## config.mk

```make
export PLATFORM = ihp-sg13g2
export DESIGN_NAME = fsm_input_decoder
export DESIGN_NICKNAME = d
export VERILOG_FILES = /design/src/rtl/fsm_ctrl_pkg.sv /design/src/rtl/fsm_dec_fifo.sv /design/src/rtl/fsm_input_decoder.sv
export SDC_FILE = /design/constraint.sdc
export NUM_CORES = 1
export LEC_CHECK = 0
export BUFFER_PORTS_ARGS = -buffer_cell sg13g2_buf_2
export CAP_MARGIN = 20
export CORE_ASPECT_RATIO = 1.75
export CORE_MARGIN = 17
export CORE_UTILIZATION = 38
export CTS_BUF_LIST = sg13g2_buf_4 sg13g2_buf_8
export CTS_CLUSTER_SIZE = 4
export DETAILED_ROUTE_END_ITERATION = 12
export SLEW_MARGIN = 20
export SYNTH_ARGS = -nofsm -noshare
export SYNTH_HDL_FRONTEND = slang
export SYNTH_SLANG_ARGS = --single-unit
```

## constraint.sdc

```tcl
create_clock -name clk -period 1.8 [get_ports clk]
set_input_delay 0.27 -clock clk [delete_from_list [all_inputs] [get_ports clk]]
set_output_delay 0.27 -clock clk [all_outputs]
set_load 0.005 [all_outputs]
```

## src/rtl/fsm_ctrl_pkg.sv

```systemverilog
// ---------------------------------------------------------------------------
// fsm_ctrl_pkg
// Shared definitions for the seven-state x1/x2/x3 Moore controller and the
// passive input decoder that watches it.
//   - ST_A .. ST_G : state codes (ST_U is the unused code 011)
//   - expected_z() : Moore output expected for a given state
//   - decode()     : maps an observed (prev -> cur) transition back onto the
//                    input bits {x1,x2,x3} that must have caused it
// ---------------------------------------------------------------------------
package fsm_ctrl_pkg;

    localparam logic [2:0] ST_A = 3'b000;
    localparam logic [2:0] ST_B = 3'b001;
    localparam logic [2:0] ST_C = 3'b101;
    localparam logic [2:0] ST_D = 3'b010;
    localparam logic [2:0] ST_E = 3'b100;
    localparam logic [2:0] ST_F = 3'b110;
    localparam logic [2:0] ST_G = 3'b111;
    localparam logic [2:0] ST_U = 3'b011;

    // One recovered-input record as stored in the queue.
    typedef struct packed {
        logic [2:0] x;
        logic [2:0] mask;
    } rec_t;

    // Result of decoding one transition.
    typedef struct packed {
        logic       legal;
        logic       has_record;
        logic [2:0] x;
        logic [2:0] mask;
    } dec_t;

    function automatic logic [2:0] expected_z(input logic [2:0] y);
        case (y)
            ST_D:    return 3'b100;
            ST_E:    return 3'b010;
            ST_G:    return 3'b001;
            default: return 3'b000;
        endcase
    endfunction

    function automatic dec_t dec_rec(input logic [2:0] x, input logic [2:0] mask);
        dec_t d;
        d.legal      = 1'b1;
        d.has_record = 1'b1;
        d.x          = x;
        d.mask       = mask;
        return d;
    endfunction

    // Each state only looks at a subset of the inputs, so the mask says which
    // bits of x the transition actually pins down.
    function automatic dec_t decode(input logic [2:0] prev, input logic [2:0] cur);
        dec_t d;
        d = '0;  // anything not matched below is an illegal transition
        case (prev)
            ST_A: begin
                if (cur == ST_B)      d = dec_rec(3'b100, 3'b100);
                else if (cur == ST_C) d = dec_rec(3'b000, 3'b100);
            end
            ST_B: begin
                if (cur == ST_D)      d = dec_rec(3'b010, 3'b010);
                else if (cur == ST_A) d = dec_rec(3'b000, 3'b010);
            end
            ST_C: begin
                if (cur == ST_E)      d = dec_rec(3'b011, 3'b011);
                else if (cur == ST_A) d = dec_rec(3'b010, 3'b011);
                else if (cur == ST_F) d = dec_rec(3'b001, 3'b011);
                else if (cur == ST_G) d = dec_rec(3'b000, 3'b011);
            end
            default: begin
                // D, E, F, G and the undefined code fall back to A
                // unconditionally, so the step reveals nothing about x.
                if (cur == ST_A) d.legal = 1'b1;
            end
        endcase
        return d;
    endfunction

endpackage

```

## src/rtl/fsm_dec_fifo.sv

```systemverilog
// ---------------------------------------------------------------------------
// fsm_dec_fifo
// Circular queue of DEPTH records with occupancy count.
//   clk, reset      : clock, asynchronous active-high reset
//   push, push_data : offer a record this cycle
//   pop             : consumer takes the head this cycle (ignored when empty)
//   head_data       : head record, zero when empty
//   head_valid      : queue not empty
//   count           : occupancy, 0..DEPTH
//   overflow        : a push was dropped this cycle (full and no pop)
// ---------------------------------------------------------------------------
module fsm_dec_fifo #(
    parameter  int DEPTH = 4,
    parameter  int WIDTH = 6,
    localparam int CNT_W = $clog2(DEPTH) + 1,
    localparam int PTR_W = $clog2(DEPTH)
) (
    input  logic             clk,
    input  logic             reset,
    input  logic             push,
    input  logic [WIDTH-1:0] push_data,
    input  logic             pop,
    output logic [WIDTH-1:0] head_data,
    output logic             head_valid,
    output logic [CNT_W-1:0] count,
    output logic             overflow
);

    logic [WIDTH-1:0] mem [DEPTH];
    logic [PTR_W-1:0] rd_ptr;
    logic [PTR_W-1:0] wr_ptr;
    logic             full;
    logic             do_push;
    logic             do_pop;

    always_comb begin
        full       = (count == CNT_W'(DEPTH));
        head_valid = (count != '0);
        do_pop     = pop && head_valid;
        // A full queue still accepts a push when the head leaves the same
        // cycle; the write lands on the slot being vacated.
        do_push    = push && (!full || do_pop);
        overflow   = push && full && !do_pop;
        head_data  = head_valid ? mem[rd_ptr] : '0;
    end

    // NOTE: sequential state uses non-blocking assignments so every flop
    // samples the pre-edge values regardless of statement order.
    always_ff @(posedge clk or posedge reset) begin
        if (reset) begin
            rd_ptr <= '0;
            wr_ptr <= '0;
            count  <= '0;
        end else begin
            // DEPTH is a power of two, so natural pointer wrap is modulo DEPTH.
            if (do_push) wr_ptr <= wr_ptr + 1'b1;
            if (do_pop)  rd_ptr <= rd_ptr + 1'b1;
            if (do_push && !do_pop)      count <= count + 1'b1;
            else if (do_pop && !do_push) count <= count - 1'b1;
        end
    end

    // NOTE: storage is not reset; an entry is only read once the count says
    // it was written, and head_data is forced to zero while empty.
    always_ff @(posedge clk) begin
        if (do_push) mem[wr_ptr] <= push_data;
    end

endmodule

```

## src/rtl/fsm_input_decoder.sv

```systemverilog
// ---------------------------------------------------------------------------
// fsm_input_decoder
// Passive monitor for the x1/x2/x3 Moore controller: watches (y, z), recovers
// the inputs that caused each transition and queues them for a consumer.
//   clk, reset            : clock, asynchronous active-high reset
//   in_valid              : one observed controller step this cycle
//   mon_reset             : controller was in reset for this step
//   y_in, z_in            : observed controller state and output
//   clear_err             : clears the sticky error flags (a new error wins)
//   out_valid/out_ready   : valid/ready handshake for the recovered records
//   out_x, out_mask       : recovered {x1,x2,x3} and which bits are known
//   count                 : queue occupancy
//   err_illegal/err_z/err_ovf : sticky error flags
//   illegal_pulse         : one-cycle strobe per illegal transition
// ---------------------------------------------------------------------------
module fsm_input_decoder
    import fsm_ctrl_pkg::*;
#(
    parameter  int DEPTH = 4,
    localparam int CNT_W = $clog2(DEPTH) + 1
) (
    input  logic             clk,
    input  logic             reset,
    input  logic             in_valid,
    input  logic             mon_reset,
    input  logic [2:0]       y_in,
    input  logic [2:0]       z_in,
    input  logic             clear_err,
    output logic             out_valid,
    input  logic             out_ready,
    output logic [2:0]       out_x,
    output logic [2:0]       out_mask,
    output logic [CNT_W-1:0] count,
    output logic             err_illegal,
    output logic             err_z,
    output logic             err_ovf,
    output logic             illegal_pulse
);

    logic [2:0] prev;
    logic       have_prev;
    dec_t       dec;
    logic       decode_en;
    logic       rec_push;
    logic       illegal_now;
    logic       z_bad;
    logic       fifo_ovf;
    rec_t       rec_in;
    rec_t       head;

    // NOTE: every combinational output gets a value on every path, so no
    // latches are inferred.
    always_comb begin
        dec         = decode(prev, y_in);
        // The first step after any reset only seeds the tracker.
        decode_en   = in_valid && !mon_reset && have_prev;
        rec_push    = decode_en && dec.has_record;
        illegal_now = decode_en && !dec.legal;
        z_bad       = in_valid && (z_in != expected_z(y_in));
        rec_in.x    = dec.x;
        rec_in.mask = dec.mask;
    end

    // Tracker: always follows the observed state, which also resynchronises
    // it after an illegal transition.
    always_ff @(posedge clk or posedge reset) begin
        if (reset) begin
            prev      <= ST_A;
            have_prev <= 1'b0;
        end else if (in_valid) begin
            prev      <= y_in;
            have_prev <= 1'b1;
        end
    end

    // Sticky flags: a new error in the same cycle as clear_err keeps the flag set.
    always_ff @(posedge clk or posedge reset) begin
        if (reset) begin
            err_illegal   <= 1'b0;
            err_z         <= 1'b0;
            err_ovf       <= 1'b0;
            illegal_pulse <= 1'b0;
        end else begin
            illegal_pulse <= illegal_now;
            if (illegal_now)    err_illegal <= 1'b1;
            else if (clear_err) err_illegal <= 1'b0;
            if (z_bad)          err_z <= 1'b1;
            else if (clear_err) err_z <= 1'b0;
            if (fifo_ovf)       err_ovf <= 1'b1;
            else if (clear_err) err_ovf <= 1'b0;
        end
    end

    fsm_dec_fifo #(
        .DEPTH (DEPTH),
        .WIDTH ($bits(rec_t))
    ) u_fifo (
        .clk        (clk),
        .reset      (reset),
        .push       (rec_push),
        .push_data  (rec_in),
        .pop        (out_valid && out_ready),
        .head_data  (head),
        .head_valid (out_valid),
        .count      (count),
        .overflow   (fifo_ovf)
    );

    assign out_x    = head.x;
    assign out_mask = head.mask;

endmodule
```

==> results of run 1 <==
## per-layer routing
metal / part of all wire / wire (um)
Metal3: 0.37 / 2100
Metal2: 0.61 / 3490
Metal5: 0 / 0
Metal4: 0.022 / 128
## layout by cell type (no fill, tap or decap), types with 7 or more instances in the layout
cell	instances
nand2_1	11
a21oi_1	7
nor2_1	8
mux2_1	28
inv_1	13
dfrbpq_1	39
nor2b_1	12
nor4_1	8
buf_4	9
tiehi	24
buf_2	25
buf_1	13
## cell families after synthesis
family,synth area share
AOI/OAI and AO/OA,0.0532
xor gates and xnor gates,0.0237
other,0.00197
and+or+nand+nor,0.151
buffers and inverters,0.0508
muxes,0.200
DFF,0.519
## metrics by stage
step	hold WS [ns]	setup slack (ns)	std cells	cell area, um^2
after floorplan	0.270	0.445	205	3850
after global placement	0.283	0.265	232	4050
after detailed placement	0.284	0.228	232	4050
after CTS	0.246	0.345	242	4180
after global routing	0.246	0.189	242	4180
final	0.255	0.342	242	4180
## cell type report
| class | instances | area, um^2 | area share |
|---|---|---|---|
| clock buffers | 9 | 131 | 0.0312 |
| repair buffers | 38 | 321 | 0.0768 |
| flip-flops and latches | 39 | 1910 | 0.457 |
| multi-input cells | 119 | 1580 | 0.377 |
| inverters | 12 | 65.3 | 0.0156 |
| tie cells | 24 | 174 | 0.0416 |
| clock inverters | 1 | 5.44 | 0.00130 |
## sequential cells by signal, indices dropped and copies added (netlist names)
name / flops
err_ovf: 1
prev: 3
u_fifo.count: 3
u_fifo.mem: 24
err_illegal: 1
err_z: 1
u_fifo.wr_ptr: 2
illegal_pulse: 1
have_prev: 1
u_fifo.rd_ptr: 2
## path summary, 6_finish.rpt
kind / to / cells past startpoint
max reg2reg: u_fifo.mem[2][3] / 5
min: prev[1] / 2
max: u_fifo.mem[2][3] / 5
min reg2reg: err_z / 2
min in group asynchronous: err_z / 2
max in group asynchronous: u_fifo.count[2] / 3
## critical path: cells and delay by family (launching register included)
kind / cells / cell delay, ns
AO/OA/AOI/OAI: 2 / 0.41
flip-flops: 1 / 0.24
multiplexers: 1 / 0.20
AND/OR/NAND/NOR: 2 / 0.49
## where the power goes
part | switching [uW] | internal, uW | total (uW)
clock | 184 | 185 | 368
combinational | 109 | 261 | 370
sequential | 108 | 1310 | 1420
==> metrics.md, run 1 <==
| Metric | Value |
|---|---|
| Hold Crit Start | `in_valid` |
| Max-capacitance violation count | `0` |
| CP max stage cell | `nand3b_1` |
| Clock Tree Buf Depth | `2` |
| DRC Markers | `0` |
| Ys flop type | `dfrbpq_1` |
| First-pass GRT wire length | `9.37 mm` |
| Max-slew violations | `0` |
| Final min period | `~1.5 ns` |
| Post-CTS Setup Repair Bufs | `0` |
| Most instantiated library cell after synthesis | `dfrbpq_1` |
| Crit. End Element | `flop` |
| Critical path fanouts, max | `7` |
| Hold Fails Final Rpt | `0` |
| Metal3 Use GR | `0.0637` |
| Setup TNS | `0 ns` |
| CP arrival | `about 1.6 ns` |
| Number of global-route vias before repair | `around 1500` |
| Die ar. | `around 0.018 mm^2` |
| Synth top area cells | `dfrbpq_1 (52%), mux2_1 (14%), mux4_1 (6.2%)` |
| Sequential share of the synthesized area | `0.519` |
| Cells after Synth | `182` |
| # port buffers | `25` |
| F_max | `roughly 690 MHz` |
| Netlist cell types | `32` |
| Yosys reg bits | `39` |
| Hold Buf Count CTS | `0` |
| Largest net degree at the start of global routing | `9` |
| TritonCTS buffer count | `9` |
| Gr ovfl total | `0` |
| Die width | `around 110 um` |
| Clk pin slew, worst setup/hold paths | `0.04 ns` |
| H-tree Lvls | `3` |
| Root Buffer | `buf_4` |
| CP Data Required Time | `around 1.9 ns` |
| RR Startpoint | `prev[0]` |
| Grt peak-use layer | `Metal2` |
| Relative slew margins | `0.856` |
| First-pass detailed-route iteration total | `4` |
| Share of cells above drive strength 1 | `0.153` |
| # resized after CTS | `0` |
| CP peak stage delay | `between 0.3 and 0.4 ns` |
| Critical Path Start Type | `flop` |
| Antenna violations before repair | `0` |
| Synthesized area | `between 0.003 and 0.004 mm^2` |
| Via density | `5.67` |
| Final Power | `2160 uW` |
| Status | `complete, no violations` |
| Iter 0 DRT Violations | `just over 100` |
| Antenna diode instance count | `0` |
| Initial Util | `0.399` |
| Metal4 Use GR | `0` |
| Reg2Reg Setup Slack | `approximately 0.34 ns` |
| Site Rows | `33` |
| Routed via count | `about 1400` |
| Pins over their fanout limit | `0` |
| Core area | `around 0.0092 mm^2` |
| Hold/Removal Path Class | `input port to flop` |
| GRT Util Overall | `0.0496` |
| CTS tree | `done` |
| Gpl congestion | `between 0.4 and 0.5` |
| Later-pin clock latency in the skew report | `between 0.2 and 0.25 ns` |
| Layout area overhead | `13.7%` |
| Top cell type's share of synthesized area | `0.519` |
| Num ports | `26` |
| Power Density | `~520 mW/mm^2` |
| Metal2 usage | `0.148` |
| Yosys warns | `1` |
| FILL cells | `about 560` |
| Syn avg cell area | `approximately 20 um^2` |
| Most frequent cells after synthesis | `dfrbpq_1 (39), mux2_1 (28), inv_1 (12), nor2b_1 (12), nand2_1 (11)` |
| Tcrit/Tclk final | `0.810` |
| # Taps | `0` |
| Max VDD drop | `just under 0.005 V` |
| Final setup vio count | `0` |
| DP HPWL | `about 4.5 mm` |
| Clk sinks | `39` |
| Die H | `roughly 160 um` |
| Leakage power | `between 0.3 and 0.4 uW` |
| Worst Setup SP | `prev[0]` |
| RSZ-0062 raised after global routing | `false` |
| Final Skew | `between 0.002 and 0.003 ns` |
| Worst-margin pin slew | `around 0.36 ns` |
| Antenna Violating Nets Remaining | `0` |
| Finished Core Util | `0.454` |
| CP Class | `flop to flop` |
| Final #Nets | `approximately 260` |
| CP Cell Sequence | `nor2b_1, a22oi_1, a221oi_1, nand3b_1, mux2_1` |
| Final Routed Wirelength | `5.72 mm` |
| Drt wl/cell | `23.6 um` |
| Area leader, netlist | `dfrbpq_1` |
(Power assumes the default switching activity.)
==> inputs of run 2 (changes only) <==
Clock period 1.8 ns to 1.5 ns, I/O delays scaled along.
==> run 2 against run 1 <==
Net effect: clock power rose by 21%; critical path depth is 2 lower; final cell count rose by 2.5%; final area up 1.1%; critical endpoint is now out_mask[1]; largest cell class unchanged; largest power group unchanged.
==> metrics.md, run 2 (synthesis results as in run 1) <==
| Metric | Value |
|---|---|
| CP peak stage delay | `0.41 ns` |
| # port buffers | `25` |
| Gr ovfl total | `0` |
| Site Rows | `33` |
| Reg2Reg Setup Slack | `around 0.2 ns` |
| Gpl congestion | `0.485` |
| CP Cell Sequence | `mux4_1, nor2b_1, buf_2` |
| Max reg flops | `24` |
| CP Data Required Time | `roughly 1.3 ns` |
| GRT Util Overall | `0.0495` |
| Final min period | `~1.4 ns` |
| Share of cells above drive strength 1 | `0.153` |
| Fin cells | `248` |
| Final setup vio count | `0` |
| Final #Nets | `between 200 and 300` |
| Cell Count Post-Placement | `between 200 and 250` |
| Pins over their fanout limit | `0` |
| Worst setup path endpoint | `out_mask[1]` |
| Metal3 Wirelength | `~2.1 mm` |
| Clk sinks | `39` |
| RR Startpoint | `prev[0]` |
| Hold Fails Final Rpt | `0` |
| Max-capacitance violation count | `0` |
| DP HPWL | `4.59 mm` |
| Most common cell after layout, fill and taps aside | `dfrbpq_1` |
| Via density | `around 5.5` |
| Top flop regs | `u_fifo.mem x24, prev x3, u_fifo.count x3` |
| Max VDD drop | `0.00233 V` |
| Critical path fanouts, max | `8` |
| Antenna diode instance count | `0` |
| Clk pin slew, worst setup/hold paths | `0.04 ns` |
| Clock Tree Buf Depth | `2` |
| Max-slew violations | `0` |
| First-pass GRT wire length | `9.39 mm` |
| Largest net degree at the start of global routing | `9` |
| CP arrival | `around 1.1 ns` |
| Tcrit/Tclk final | `0.903` |
| Pre-CTS WS | `around 0.000064 ns` |
| Worst Setup SP | `u_fifo.rd_ptr[0]` |
| Final Routed Wirelength | `around 5.8 mm` |
| Num ports | `26` |
| Worst-margin pin slew | `~0.37 ns` |
| Later-pin clock latency in the skew report | `between 0.2 and 0.25 ns` |
| Number of global-route vias before repair | `between 1000 and 1500` |
| CP Class | `flop to output pin` |
| TritonCTS buffer count | `9` |
| Drt wl/cell | `23.2 um` |
| Setup TNS | `0 ns` |
| F_max | `around 740 MHz` |
| Reg2Reg Depth | `7` |
| Worst Setup Slack, final | `roughly 0.15 ns` |
| Layout area overhead | `14.9%` |
| Reg-to-Reg End | `u_fifo.mem[3][5]` |
| Die width | `approximately 110 um` |
| Wl on Metal2 | `approximately 3.7 mm` |
| Antenna Violating Nets Remaining | `0` |
| RSZ-0062 raised after global routing | `false` |
| # Taps | `0` |
| Core area | `around 0.0092 mm^2` |
| Initial Util | `0.399` |
| Most flop-heavy register | `u_fifo.mem` |
| Routed via count | `1375` |
| Die ar. | `about 0.018 mm^2` |
| CTS tree | `done` |
| H-tree Lvls | `3` |
| Most frequent cells in the layout | `dfrbpq_1 (39), mux2_1 (28), buf_2 (26)` |
| Metal4 wire length | `~34 um` |
| Leakage power | `0.330 uW` |
| Placed instance area | `roughly 0.0041 mm^2` |
| Root Buffer | `buf_4` |
| Die H | `roughly 160 um` |
| Hold WS | `approximately 0.21 ns` |
| Hold/Removal Path Class | `input port to flop` |
| Iter 0 DRT Violations | `64` |
| First-pass detailed-route iteration total | `4` |
| Critical Path Start Type | `flop` |
| Design Area, Final | `0.00423 mm^2` |
| # resized after CTS | `0` |
| Antenna violations before repair | `0` |
| Status | `complete, no violations` |
| DRC Markers | `0` |
| Final Skew | `approximately 0.0026 ns` |
| CP max stage cell | `dfrbpq_1` |
| Crit. End Element | `output pin` |
| Relative slew margins | `0.854` |
| Power Density | `614 mW/mm^2` |
==> run 2: cell count changes in the layout (fill, tap and decap cells not counted) <==
cell / delta
buf_1: +5
buf_2: +1
==> run 2: through the flow <==
step | util | power, uW
2_1_floorplan | - | 2050
3_3_place_gp | 0.443 | 2170
3_5_place_dp | 0.443 | 2180
4_1_cts | 0.458 | 2620
5_1_grt | 0.459 | 2710
6_report | 0.459 | 2600
==> run 2: where the power goes <==
group          internal [uW]  switching (uW)  total (uW)
Sequential              1570             131        1700
Clock                    222             223         445
Combinational            315             133         448
==> run 2: layout make-up <==
class                   instances  area (um^2)
clock buffers                   9          131
clock inverters                 1         5.44
fillers                       549         4990
inverters                      12         65.3
multi-input cells             119         1580
flip-flops and latches         39         1910
tie cells                      24          174
repair buffers                 44          367
==> run 2: layer usage <==
| metal | vias up | track usage | part of all wire |
|---|---|---|---|
| Metal1 | 788 | - | - |
| Metal2 | 579 | 0.148 | 0.64 |
| Metal3 | 8 | 0.0633 | 0.36 |
| Metal4 | 0 | 0 | 0.0059 |
| Metal5 | - | 0 | 0 |
==> run 2: worst min-delay path by stage <==
stage / cells past startpoint / startpoint / endpoint / slack [ns]
after global routing: 2 / in_valid / prev[0] / 0.20
after detailed placement: 2 / err_z / err_z / 0.28
after CTS: 2 / in_valid / prev[0] / 0.19
after global placement: 2 / err_z / err_z / 0.29
final: 2 / in_valid / prev[0] / 0.21
after floorplan: 2 / err_z / err_z / 0.27
==> run 2: timing repair <==
| action | in CTS | in global routing |
|---|---|---|
| setup buffers | 0 | 1 |
| hold endpoints to repair | 0 | 0 |
| endpoints found under the setup margin | 0 | 8 |
| hold buffers | 0 | 0 |
==> run 2: critical path: cells and delay by family, from the launching register on <==
family / cells / cell delay [ns]
flops: 1 / 0.41
mux: 1 / 0.32
simple gates: 1 / 0.08
buf+inv: 1 / 0.08
==> inputs of run 3 (changes only) <==
Settings changed: ABC_AREA set to 1, CTS_CLUSTER_SIZE 4 to 8, RECOVER_POWER set to 100.
==> run 3 against run 2 <==
Net effect: area after synthesis down 1.6%; clock power up 1%; die area down 1.2%; final area down 1.7%; worst setup slack better by 0.024 ns; highest routed layer unchanged; critical endpoint is now u_fifo.mem[0][1].
==> metrics.md, run 3 <==
| Metric | Value |
|---|---|
| Status | `complete, no violations` |
| WHS Endpoint | `err_z` |
| Antenna diode instance count | `0` |
| Gpl congestion | `just under 0.5` |
| Core area | `between 0.009 and 0.01 mm^2` |
| Antenna violations before repair | `0` |
| Sw Ratio | `0.253` |
| Die ar. | `about 0.018 mm^2` |
| RR Startpoint | `prev[1]` |
| # Taps | `0` |
| DRC Markers | `0` |
| H-tree Lvls | `3` |
| CP arrival | `between 1 and 1.5 ns` |
| F_max | `around 750 MHz` |
| DP HPWL | `4.89 mm` |
| Reg-to-Reg End | `u_fifo.mem[0][1]` |
| Most frequent cells after synthesis | `dfrbpq_1 (39), inv_1 (38), o21ai_1 (31)` |
| Cells after Synth | `234` |
| Hold/Removal Path Class | `input port to flop` |
| Yosys warns | `1` |
| Max-slew violations | `0` |
| Die H | `163 um` |
| Synth top area cells | `dfrbpq_1 (53%), o21ai_1 (7.8%), a21oi_1 (6.5%)` |
| Initial Util | `0.395` |
| Sequential power share | `0.617` |
| TritonCTS buffer count | `9` |
| Routed via count | `about 1600` |
| Worst Setup SP | `prev[1]` |
| Layout area overhead | `14.8%` |
| Reg2Reg Depth | `12` |
| Gr ovfl total | `0` |
| Yosys reg bits | `39` |
| Wl on Metal2 | `approximately 3.4 mm` |
| Reg2Reg Setup Slack | `0.17 ns` |
| Most common cell after layout, fill and taps aside | `inv_1` |
| Iter 0 DRT Violations | `116` |
| Most flop-heavy register | `u_fifo.mem` |
| Clk pin slew, worst setup/hold paths | `approximately 0.04 ns` |
| GRT Util Overall | `0.0540` |
| Cell Count Post-Placement | `~290` |
| Final min period | `1.33 ns` |
| Final setup vio count | `0` |
| Top cell type's share of synthesized area | `0.528` |
| Critical Path Start Type | `flop` |
| Metal4 wire length | `about 340 um` |
| Syn avg cell area | `about 15 um^2` |
| Netlist cell types | `24` |
| Part of the power in combinational logic | `0.242` |
| Synthesized area | `about 0.0036 mm^2` |
| Tcrit/Tclk final | `0.887` |
| P_sw | `809 uW` |
| Pins over their fanout limit | `0` |
| Worst-margin pin slew | `approximately 0.32 ns` |
| Max-capacitance violation count | `0` |
| Finished Core Util | `0.454` |
| Fin cells | `approximately 300` |
| Final #Nets | `approximately 310` |
| First-pass GRT wire length | `10.1 mm` |
| First-pass detailed-route iteration total | `4` |
| Share of cells above drive strength 1 | `0.140` |
| CP Class | `flop to flop` |
| Sequential share of the synthesized area | `0.528` |
| Critical path fanouts, max | `6` |
| Hold Crit Start | `clear_err` |
| Antenna Violating Nets Remaining | `0` |
| Num ports | `26` |
| Crit. End Element | `flop` |
| Max reg flops | `24` |
| Top flop regs | `u_fifo.mem x24, prev x3, u_fifo.count x3` |
| Site Rows | `33` |
| Die width | `~110 um` |
| Most frequent cells in the layout | `inv_1 (40), dfrbpq_1 (38), o21ai_1 (31)` |
| Clk sinks | `39` |
| Via density | `roughly 5.5` |
| Ys flop type | `dfrbpq_1` |
| Max VDD drop | `~0.0086 V` |
| CP Data Required Time | `around 1.6 ns` |
| Later-pin clock latency in the skew report | `0.22 ns` |
| Number of global-route vias before repair | `about 1700` |
| Largest net degree at the start of global routing | `9` |
| Root Buffer | `buf_4` |
| Final Skew | `0.00360 ns` |
| Most instantiated library cell after synthesis | `dfrbpq_1` |
| Clock power frac | `0.141` |
| Relative slew margins | `0.872` |
| Power Internal | `about 2400 uW` |
| Metal3 Wirelength | `2.34 mm` |
| Final Routed Wirelength | `roughly 6.1 mm` |
| Leakage power | `0.322 uW` |
| Drt wl/cell | `20.3 um` |
| # port buffers | `25` |
| Cells on Worst Hold Path | `2` |
| Setup TNS | `0 ns` |
| Area leader, netlist | `dfrbpq_1` |
| Clock Tree Buf Depth | `2` |
| CTS tree | `done` |
| Power Density | `768 mW/mm^2` |
| Hold Fails Final Rpt | `0` |
| Hold Buf Count CTS | `0` |
[run 3: cell count changes after synthesis, moves of 10 or more]
cell     previous run  this run
nand3_1             1        11
o21ai_1             5        31
nand2_1            11        26
inv_1              12        38
mux2_1             28         6
a21oi_1             7        26
nor2b_1            12         2
[run 3: stage by stage]
| stage | hold WS (ns) | worst slack (ns) | cell area [um^2] | power, uW |
|---|---|---|---|---|
| final | 0.156 | 0.170 | 4160 | 3200 |
| after global routing | 0.142 | -0.000714 | 4160 | 3410 |
| after CTS | 0.138 | 0.0757 | 4190 | 3280 |
| after detailed placement | 0.286 | 0.0301 | 4060 | 2820 |
| after global placement | 0.284 | 0.0847 | 4060 | 2810 |
| after floorplan | 0.267 | 0.275 | 3790 | 2480 |
[run 3: cell type report]
type	instances	area, um^2
clock buffers	9	131
inverters	45	256
multi-input cells	145	1380
flip-flops and latches	39	1910
tie cells	24	174
clock inverters	1	5.44
repair buffers	36	298
fillers	593	5000
[run 3: power groups by stage]
stage | logic [uW] | registers (uW) | clock network (uW)
6_report | 774 | 1970 | 450
5_1_grt | 911 | 2000 | 502
4_1_cts | 828 | 1980 | 471
3_5_place_dp | 821 | 2000 | 0
3_3_place_gp | 814 | 1990 | 0
2_1_floorplan | 532 | 1950 | 0
[run 3: layer usage]
layer   up-vias  part of all wire  global-route usage
Metal1      893                 -                   -
Metal3       45              0.39              0.0750
Metal2      694              0.56               0.147
Metal5        -                 0                   0
Metal4        0             0.056             0.00160
[run 3: how the worst max path moves through the flow]
stage / end / slack [ns] / cells past startpoint
floorplan: u_fifo.mem[1][1] / 0.28 / 12
global placement: u_fifo.mem[3][4] / 0.08 / 12
detailed placement: u_fifo.mem[3][1] / 0.03 / 14
CTS: out_x[0] / 0.08 / 6
global route: u_fifo.count[1] / -0.0007 / 12
finish: u_fifo.mem[0][1] / 0.17 / 12
[run 3: timing repair]
item                       CTS  global route
gates resized for setup      0             4
setup buffers                0             1
setup endpoints to repair    0            21
[run 3: worst max-delay path, cell delays in order (launching register included)]
cell	delay, ns
dfrbpq_1	0.19
inv_2	0.04
nand2_2	0.05
nor2b_2	0.07
nand2_2	0.09
nand3_1	0.07
nand3_1	0.09
buf_4	0.11
nor3_1	0.09
buf_2	0.15
inv_1	0.08
nor2_1	0.09
a21o_1	0.09
[run 3: logic make-up after synthesis]
logic type / Yosys count / synth area share
AOI/OAI and AO/OA: 60 / 0.153
other: 1 / 0.00200
DFF: 39 / 0.528
and+or+nand+nor: 71 / 0.173
xor gates and xnor gates: 8 / 0.0321
muxes: 6 / 0.0301
buffers and inverters: 49 / 0.0817
